File: src/rtl/cpu_pkg.sv
// Shared CPU fetch-stage definitions: default vectors and the next-PC source select.
package cpu_pkg;

    localparam logic [31:0] RESET_VECTOR_DEF = 32'h0000_0000;
    localparam logic [31:0] EXC_VECTOR_DEF   = 32'h8000_0180;

    typedef enum logic [2:0] {
        SEL_EXC,
        SEL_BR,
        SEL_RET,
        SEL_JMP,
        SEL_HOLD,
        SEL_SEQ
    } next_sel_t;

endpackage

File: src/rtl/ras_stack.sv
// Circular return-address stack; push overwrites the oldest entry when full.
// Top read is combinational from the pointer; count and flags are registered.
module ras_stack #(
    parameter int WIDTH = 32,
    parameter int DEPTH = 4
)(
    input  logic             clk,
    input  logic             reset,
    input  logic             push,
    input  logic             pop,
    input  logic [WIDTH-1:0] push_dat,
    output logic [WIDTH-1:0] top,
    output logic             empty,
    output logic             full
);
    localparam int           PW       = $clog2(DEPTH);
    localparam logic [PW:0]  FULL_CNT = (PW+1)'(DEPTH);

    logic [WIDTH-1:0] r_mem [DEPTH];
    logic [PW-1:0]    r_ptr;
    logic [PW:0]      r_cnt;
    logic             r_empty;
    logic             r_full;
    logic [PW-1:0]    w_top_idx;
    logic [PW:0]      w_cnt_nxt;

    // Pointer addresses the next free slot, so the top lives one below it.
    assign w_top_idx = r_ptr - PW'(1);
    assign top       = r_mem[w_top_idx];
    assign empty     = r_empty;
    assign full      = r_full;

    always_comb begin
        w_cnt_nxt = r_cnt;
        if (push) begin
            if (r_cnt != FULL_CNT) w_cnt_nxt = r_cnt + (PW+1)'(1);
        end else if (pop && (r_cnt != '0)) begin
            w_cnt_nxt = r_cnt - (PW+1)'(1);
        end
    end

    always_ff @(posedge clk or posedge reset) begin
        if (reset) begin
            for (int i = 0; i < DEPTH; i++) r_mem[i] <= '0;
            r_ptr   <= '0;
            r_cnt   <= '0;
            r_empty <= 1'b1;
            r_full  <= 1'b0;
        end else begin
            if (push) begin
                r_mem[r_ptr] <= push_dat;
                r_ptr        <= r_ptr + PW'(1);
            end else if (pop && (r_cnt != '0)) begin
                r_ptr <= r_ptr - PW'(1);
            end
            r_cnt   <= w_cnt_nxt;
            r_empty <= (w_cnt_nxt == '0);
            r_full  <= (w_cnt_nxt == FULL_CNT);
        end
    end

endmodule

File: src/rtl/pc_sequencer.sv
// Fetch-stage PC register with prioritised redirects and a return-address stack.
// pc updates one cycle after inputs are sampled; pc_next/pc_plus_step are combinational.
module pc_sequencer
    import cpu_pkg::*;
#(
    parameter int               WIDTH        = 32,
    parameter int               STEP         = 4,
    parameter logic [WIDTH-1:0] RESET_VECTOR = WIDTH'(RESET_VECTOR_DEF),
    parameter logic [WIDTH-1:0] EXC_VECTOR   = WIDTH'(EXC_VECTOR_DEF),
    parameter int               RAS_DEPTH    = 4
)(
    input  logic             clk,
    input  logic             reset,
    input  logic             stall,
    input  logic             exc_req,
    input  logic             br_taken,
    input  logic [WIDTH-1:0] br_target,
    input  logic             jump,
    input  logic             call,
    input  logic [WIDTH-1:0] jump_target,
    input  logic [WIDTH-1:0] link_addr,
    input  logic             ret,
    input  logic [WIDTH-1:0] ret_target,
    output logic [WIDTH-1:0] pc,
    output logic [WIDTH-1:0] pc_next,
    output logic [WIDTH-1:0] pc_plus_step,
    output logic             misaligned,
    output logic             ras_empty,
    output logic             ras_full,
    output logic             ras_underflow
);
    localparam int STEP_BITS = $clog2(STEP);

    next_sel_t        w_sel;
    logic [WIDTH-1:0] r_pc;
    logic [WIDTH-1:0] w_ras_top;
    logic             w_push;
    logic             w_pop;
    logic             r_underflow;

    always_comb begin
        w_sel = SEL_SEQ;
        if (exc_req)           w_sel = SEL_EXC;
        else if (br_taken)     w_sel = SEL_BR;
        else if (ret)          w_sel = SEL_RET;
        else if (jump || call) w_sel = SEL_JMP;
        else if (stall)        w_sel = SEL_HOLD;
    end

    always_comb begin
        pc_next = pc_plus_step;
        case (w_sel)
            SEL_EXC:  pc_next = EXC_VECTOR;
            SEL_BR:   pc_next = br_target;
            SEL_RET:  pc_next = ras_empty ? ret_target : w_ras_top;
            SEL_JMP:  pc_next = jump_target;
            SEL_HOLD: pc_next = r_pc;
            default:  pc_next = pc_plus_step;
        endcase
    end

    // Only the winning source touches the stack.
    assign w_push = (w_sel == SEL_JMP) && call;
    assign w_pop  = (w_sel == SEL_RET) && !ras_empty;

    always_ff @(posedge clk or posedge reset) begin
        if (reset) begin
            r_pc        <= RESET_VECTOR;
            r_underflow <= 1'b0;
        end else begin
            r_pc        <= pc_next;
            r_underflow <= (w_sel == SEL_RET) && ras_empty;
        end
    end

    assign pc            = r_pc;
    assign pc_plus_step  = r_pc + WIDTH'(STEP);
    assign ras_underflow = r_underflow;

    generate
        if (STEP_BITS == 0) begin : g_byte_step
            assign misaligned = 1'b0;
        end else begin : g_wide_step
            assign misaligned = |r_pc[STEP_BITS-1:0];
        end
    endgenerate

    ras_stack #(
        .WIDTH (WIDTH),
        .DEPTH (RAS_DEPTH)
    ) u_ras (
        .clk      (clk),
        .reset    (reset),
        .push     (w_push),
        .pop      (w_pop),
        .push_dat (link_addr),
        .top      (w_ras_top),
        .empty    (ras_empty),
        .full     (ras_full)
    );

endmodule

File: config.mk
export PLATFORM = ihp-sg13g2
export DESIGN_NAME = pc_sequencer
export DESIGN_NICKNAME = d
export VERILOG_FILES = /design/src/rtl/cpu_pkg.sv /design/src/rtl/ras_stack.sv /design/src/rtl/pc_sequencer.sv
export SDC_FILE = /design/constraint.sdc
export NUM_CORES = 1
export LEC_CHECK = 0
export ABC_AREA = 0
export BUFFER_PORTS_ARGS = -buffer_cell sg13g2_buf_1
export CAP_MARGIN = 20
export CORE_ASPECT_RATIO = 1.75
export CORE_UTILIZATION = 59
export DETAILED_ROUTE_END_ITERATION = 7
export PLACE_DENSITY = 0.95
export SLEW_MARGIN = 20
export SYNTH_ARGS = -nofsm -noshare
export SYNTH_HDL_FRONTEND = slang
export SYNTH_SLANG_ARGS = --single-unit
export TNS_END_PERCENT = 5
File: constraint.sdc
create_clock -name clk -period 5.8 [get_ports clk]
set_input_delay 0.58 -clock clk [delete_from_list [all_inputs] [get_ports clk]]
set_output_delay 0.58 -clock clk [all_outputs]
set_load 0.05 [all_outputs]
==> results.cfg, run 1 <==
[logic_synthesis]
yosysSeqAreaShare = 0.505
post-synth-top-count-cell = dfrbpq_1
yosys_warnings = 1
synth_area_per_cell_um2 = 21.5
syn-num-nets = 893
yosysUniqueCellTypes = 33
syn_inst = 757
syn-cell-area_um2 = 16300
ys.flop_type = dfrbpq_1
synth.area.top_cells = dfrbpq_1 51%, mux2_1 14%, mux4_1 7.5%, xnor2_1 3.4%, nand2_1 2.3%
yosysTopAreaCell = dfrbpq_1
ys_top_cells_by_count = 168 x dfrbpq_1, 128 x mux2_1, 52 x nand2_1
synth_top_area_share = 0.505
synth_seq_cells = 168

[global_routing]
grtUsageTotal = 0.123
grt-ovfl-total = 0
grt_pass1_vias = 7448
antenna_found_initial = 0
top_usage_layer = Metal2
grt_max_degree = 17
metal2_usage = 0.312
gr-usage-metal3 = 0.193
grt_pass1_wl_um = 56700
use_metal4 = 0.00219

[timing]
drv_slew = 0
fin_crit_ps = 3110
setup_tns_ps = 0
finalSetupViolCount = 0
whs_ps = 307
rsz0062_at_grt = no
max_freq_ghz = 0.321
max_slew_margin = 0.824
drv_fanout = 1
hold_viol = 0
skew_ps = 12.6
max_slew.worst_pin.slew_ps = 441
fin_crit_sh = 0.536

[clock_network]
cts_tree = done
path_clk_slew_ps = 30
cts_root_buf = buf_8
cts_setup_buffers = 0
cts.sinks = 168
htreeDepth = 5
cts_hold_buf = 0
cts_resized = 0
cts_buffers = 49
clock_path_buffers = 3
clk_latency_ps = 370

[power_and_ir_drop]
ir_drop_v = 0.00418
power_w = 0.00467
power.leakage_nw = 636
p_per_area_nw_per_um2 = 241

[setup_path]
path_class = reg2out
max_stage_delay_ps = 430
reg2reg_slack_ps = 3740
cpMostUsedCell = buf_1
critPathArrivalTime_ps = 2530
cp_max_fo = 8
start_kind = flip-flop
cpMaxStageDelayCell = nand4_1
crit_required_ps = 5220
reg2reg_depth = 8
end_kind = output port
worst_r2r_endpoint = pc[25]$_DFF_PP0_
r2r_start = pc[5]$_DFF_PP0_
cp_cell_sequence = and3_1 -> nand4_1 -> buf_1 -> buf_1 -> buf_1 -> nor4_1 -> xnor2_1 -> o21ai_1 -> buf_1
cp-startpoint = pc[5]$_DFF_PP0_

[route]
dr.first_iter.drc_count = 588
route.detailed.drc = 0
via_count = 7302
viasPerCell = 6.86
first_pass_iters = 5
drt-total-wl_um = 37500
wl_per_cell_um = 35.3
ant_nets = 0

[min_path]
worstHoldStart = u_ras.r_cnt[1]$_DFF_PP0_
holdPathEnd = u_ras.r_cnt[2]$_DFF_PP0_
holdPathStages = 2
min_path_type = reg2reg

[placed_design]
dpl_cell_area_um2 = 17800
io_buffer_count = 235
routabilityCongestion = 0.545
dp_hpwl_um = 29000

[status]
violations = fanout limit
status = finished with violations

[floorplanning]
die_height_um = 255
nWellTaps = 0
core_area_um2 = 27000
pin_count = 236
die_x_um = 161
dieArea_um2 = 40900
start_util = 0.603
rows = 57

[finish]
area_delta_synth_final_pct = 18.7
finalInstanceArea_um2 = 19300
final_core_util = 0.717
drive_above_1_share = 0.0517
antenna_cells = 0
nets = 1194

[flow_run]
cap_violations = 0
==> report_power, final <==
group	internal, W	switching (W)
clock	0.000822	0.000384
combinational	0.000557	0.000530
sequential	0.00218	0.000198
==> worst max-delay path by stage <==
stage | cells past startpoint | to
floorplan | 1 | pc[0]$_DFF_PP0_
global placement | 10 | pc_next[28]
detailed placement | 10 | pc_next[28]
CTS | 9 | pc_next[25]
global route | 9 | pc_next[26]
finish | 9 | pc_next[25]
==> cell usage in the layout, fill, tap and decap left out, types with 20 or more instances in the layout <==
master | synthesis | final
nor2_1 | 31 | 31
o21ai_1 | 25 | 25
nand4_1 | 22 | 22
xnor2_1 | 38 | 38
a221oi_1 | 24 | 24
nand2_1 | 52 | 52
a22oi_1 | 26 | 26
dfrbpq_1 | 168 | 168
inv_1 | 12 | 20
buf_8 | 13 | 33
buf_1 | 40 | 324
mux2_1 | 128 | 128
mux4_1 | 32 | 32
nor2b_1 | 22 | 22
==> layout make-up <==
| cell class | instances | area [um2] |
|---|---|---|
| inverters | 12 | 65.3 |
| clock inverters | 8 | 43.5 |
| repair buffers | 324 | 2350 |
| clock buffers | 49 | 1500 |
| multi-input cells | 503 | 7150 |
| fillers | 1068 | 7650 |
| flip-flops and latches | 168 | 8230 |
==> state kept, by name, summed over array words and instances, names as in the netlist <==
name and cells:
u_ras.r_ptr 2, pc 32, ras_underflow 1, u_ras.r_mem 128, u_ras.empty 1, u_ras.r_cnt 3, u_ras.full 1
==> worst max-delay path, delay by kind of cell, from the launching register on <==
family / cells / cell delay (ps)
AOI/OAI and AO/OA: 1 / 110
xor gates and xnor gates: 1 / 110
buffers and inverters: 4 / 800
and+or+nand+nor: 3 / 900
DFF: 1 / 250
==> metal layers <==
layer | share of wire | wire (um) | vias up
Metal4 | 0.039 | 1470 | 0
Metal2 | 0.50 | 18900 | 3551
Metal3 | 0.46 | 17200 | 227
Metal1 | - | - | 3524
Metal5 | 0 | 0 | -
==> through the flow <==
stage,setup slack [ps],cells
after floorplan,2160,757
after global placement,3040,1007
after detailed placement,2950,1007
after CTS,2690,1064
after global routing,2420,1064
final,2690,1064
==> cells by family after synthesis <==
kind of cell,Yosys count,share of synthesized area
AND/OR/NAND/NOR,205,0.114
flip-flops,168,0.505
multiplexers,160,0.217
buffers and inverters,86,0.0560
AO/OA/AOI/OAI,82,0.0572
XOR/XNOR,56,0.0499
Power figures use the tool's default switching activity.
==> run 2: changes to the inputs <==
--- a/config.mk
+++ b/config.mk
@@ -5,13 +5,13 @@
 export SDC_FILE = /design/constraint.sdc
 export NUM_CORES = 1
 export LEC_CHECK = 0
-export ABC_AREA = 0
+export ABC_AREA = 1
 export BUFFER_PORTS_ARGS = -buffer_cell sg13g2_buf_1
 export CAP_MARGIN = 20
 export CORE_ASPECT_RATIO = 1.75
-export CORE_UTILIZATION = 59
+export CORE_UTILIZATION = 54
 export DETAILED_ROUTE_END_ITERATION = 7
-export PLACE_DENSITY = 0.95
+export PLACE_DENSITY = 0.94
 export SLEW_MARGIN = 20
 export SYNTH_ARGS = -nofsm -noshare
 export SYNTH_HDL_FRONTEND = slang
==> constraint.sdc (replaced) <==
create_clock -name clk -period 2.97 [get_ports clk]
set_input_delay 0.297 -clock clk [delete_from_list [all_inputs] [get_ports clk]]
set_output_delay 0.297 -clock clk [all_outputs]
set_load 0.05 [all_outputs]
==> run 2 against run 1 <==
  * The run still ends with fanout limit unresolved
  * Die area decreased by 0.51%
  * Sequential cell count unchanged
  * Worst hold slack got worse by 160 ps
  * Sequential share of layout area increased by 1.7 points
  * Count of clock-buffer cells in the layout unchanged
  * Final area decreased by 3.9%
  * Combinational power increased by 61%
  * Clock power increased by 96%
  * Synthesized cell count increased by 21%
  * Register-to-register slack got worse by 2800 ps
  * Critical path type unchanged
==> results.cfg, run 2 <==
[timing]
fin_ws_ps = 186
max_slew.worst_pin.slew_ps = 550
fin_crit_sh = 0.937
hold_viol = 0
max_freq_ghz = 0.359
drv_fanout = 1
fin_crit_ps = 2780
skew_ps = 7.05
finalSetupViolCount = 0
drv_slew = 0
setup_tns_ps = 0
max_slew_margin = 0.781

[route]
ant_nets = 0
first_pass_iters = 5
dr.first_iter.drc_count = 715
wl_per_cell_um = 32.7
route.detailed.drc = 0
viasPerCell = 6.94
via_count = 8827
drt-total-wl_um = 41600

[finish]
final_cell_mix = 340 x buf_1, 209 x nand2_1, 166 x dfrbpq_1
final_core_util = 0.691
fillers = 1098
regArea_um2 = 8230
multi_input_area_um2 = 5770
top_register = u_ras.r_mem
final_common_cell = buf_1
drive_above_1_share = 0.0605
antenna_cells = 0
nets = 1402
largest_reg_flops = 128
area_delta_synth_final_pct = 25.5
final_cells = 1272

[logic_synthesis]
yosys_warnings = 1
syn_inst = 919
yosysSeqAreaShare = 0.556
synth_top_area_share = 0.556
synth_area_per_cell_um2 = 16.1
synth.area.top_cells = dfrbpq_1 56%, nand2_1 10%, o21ai_1 8.2%, a22oi_1 6.2%, buf_1 2.9%
syn-cell-area_um2 = 14800
yosysUniqueCellTypes = 23
ys_top_cells_by_count = 209 x nand2_1, 168 x dfrbpq_1, 134 x o21ai_1
yosysTopAreaCell = dfrbpq_1
post-synth-top-count-cell = nand2_1
syn-num-nets = 1055
synth_seq_cells = 168
ys.flop_type = dfrbpq_1

[setup_path]
critPathArrivalTime_ps = 2490
crit_required_ps = 2670
r2r_start = pc[4]$_DFF_PP0_
path_class = reg2out
reg2reg_depth = 15
cp_max_fo = 4
end_kind = output port
cp-startpoint = pc[4]$_DFF_PP0_
start_kind = flip-flop
critPathCapture = pc_next[23]
worst_r2r_endpoint = pc[31]$_DFF_PP0_
reg2reg_slack_ps = 900

[clock_network]
cts_hold_buf = 0
cts_tree = done
htreeDepth = 5
cts.sinks = 168
clock_path_buffers = 3
cts_root_buf = buf_8
clk_latency_ps = 370
cts_buffers = 49
path_clk_slew_ps = 30

[placed_design]
routabilityCongestion = 0.592
dpl.cell_count = 1206
dp_hpwl_um = 30300
place_ws_ps = 209
io_buffer_count = 235

[status]
violations = fanout limit
status = finished with violations

[min_path]
min_path_type = in2reg

[floorplanning]
die_height_um = 254
pin_count = 236
die_x_um = 160
nWellTaps = 0
rows = 57
start_util = 0.551
core_area_um2 = 26900
dieArea_um2 = 40700

[power_and_ir_drop]
p_per_area_nw_per_um2 = 463
ir_drop_v = 0.0147
power.leakage_nw = 675

[flow_run]
cap_violations = 0

[global_routing]
grt-ovfl-total = 0
antenna_found_initial = 0
grt_pass1_wl_um = 62900
grt_pass1_vias = 8532
grtUsageTotal = 0.136
grt_max_degree = 17
run 2: changes by cell type in the layout (fill, tap and decap cells not counted), sizes merged, moves of 17 or more:
cell and delta:
a21o +17, a22oi +59, buf +32, inv +58
mux2 -128, mux4 -32, nand2 +161, o21ai +109
xnor2 -22
run 2: cell type report:
cell class,instances,area share
sequential,168,0.443
multi-input combinational,621,0.310
timing repair buffer,356,0.143
clock buffer,49,0.0809
inverter,70,0.0206
clock inverter,8,0.00234
run 2: worst min-delay path by stage:
stage / start / endpoint / slack (ps) / depth (start not counted)
after CTS: jump_target[24] / pc[24]$_DFF_PP0_ / 110 / 3
after global routing: jump_target[24] / pc[24]$_DFF_PP0_ / 110 / 3
after global placement: u_ras.r_mem[114]$_DFFE_PP0P_ / u_ras.r_mem[114]$_DFFE_PP0P_ / 280 / 2
after floorplan: u_ras.r_mem[107]$_DFFE_PP0P_ / u_ras.r_mem[107]$_DFFE_PP0P_ / 270 / 2
final: jump_target[24] / pc[24]$_DFF_PP0_ / 140 / 3
after detailed placement: u_ras.r_mem[49]$_DFFE_PP0P_ / u_ras.r_mem[49]$_DFFE_PP0P_ / 280 / 2
run 2: cell families (layout without fill, tap and decap cells):
kind of cell           count (synthesis)  count (layout)  share of synthesized area
AND/OR/NAND/NOR                      318             318                      0.172
AO/OA/AOI/OAI                        283             283                      0.198
flip-flops                           168             168                      0.556
buffers and inverters                130             483                     0.0551
XOR/XNOR                              20              20                     0.0196
run 2: timing repair:
item                                    in CTS  in global routing
pin swaps                                    4                  6
resized for setup                            0                  9
endpoints found under the setup margin      15                 18
setup buffers                                5                  4
run 2: worst max-delay path, stage by stage (launching register included):
cell and delay [ps]:
dfrbpq_1 220, inv_1 80, nor3_2 150, nand4_1 170, nor3_2 170, nand4_1 140
buf_4 120, nor3_2 160, inv_1 90, nor2_1 170, nand2_1 100, xnor2_1 140
nand2_1 60, nand3_1 130, buf_1 220
run 2: report_power, final:
part	internal (W)	total, W	switching, W
sequential	0.00414	0.00449	0.000344
clock	0.00160	0.00237	0.000760
combinational	0.000499	0.00175	0.00125
total	0.00625	0.00860	0.00235
run 2: layer usage:
metal / track usage / wire length, um / vias up
Metal5: 0.00121 / 160 / -
Metal4: 0.00706 / 3710 / 8
Metal3: 0.208 / 18800 / 613
Metal2: 0.342 / 18900 / 4170
Metal1: - / - / 4036
run 2: through the flow:
| stage | power [W] | hold WS (ps) | cell area (um2) |
|---|---|---|---|
| finish | 0.00860 | 143 | 18600 |
| global route | 0.00888 | 109 | 18600 |
| CTS | 0.00854 | 110 | 18500 |
| detailed placement | 0.00612 | 282 | 16900 |
| global placement | 0.00603 | 277 | 16900 |
| floorplan | 0.00556 | 268 | 14800 |
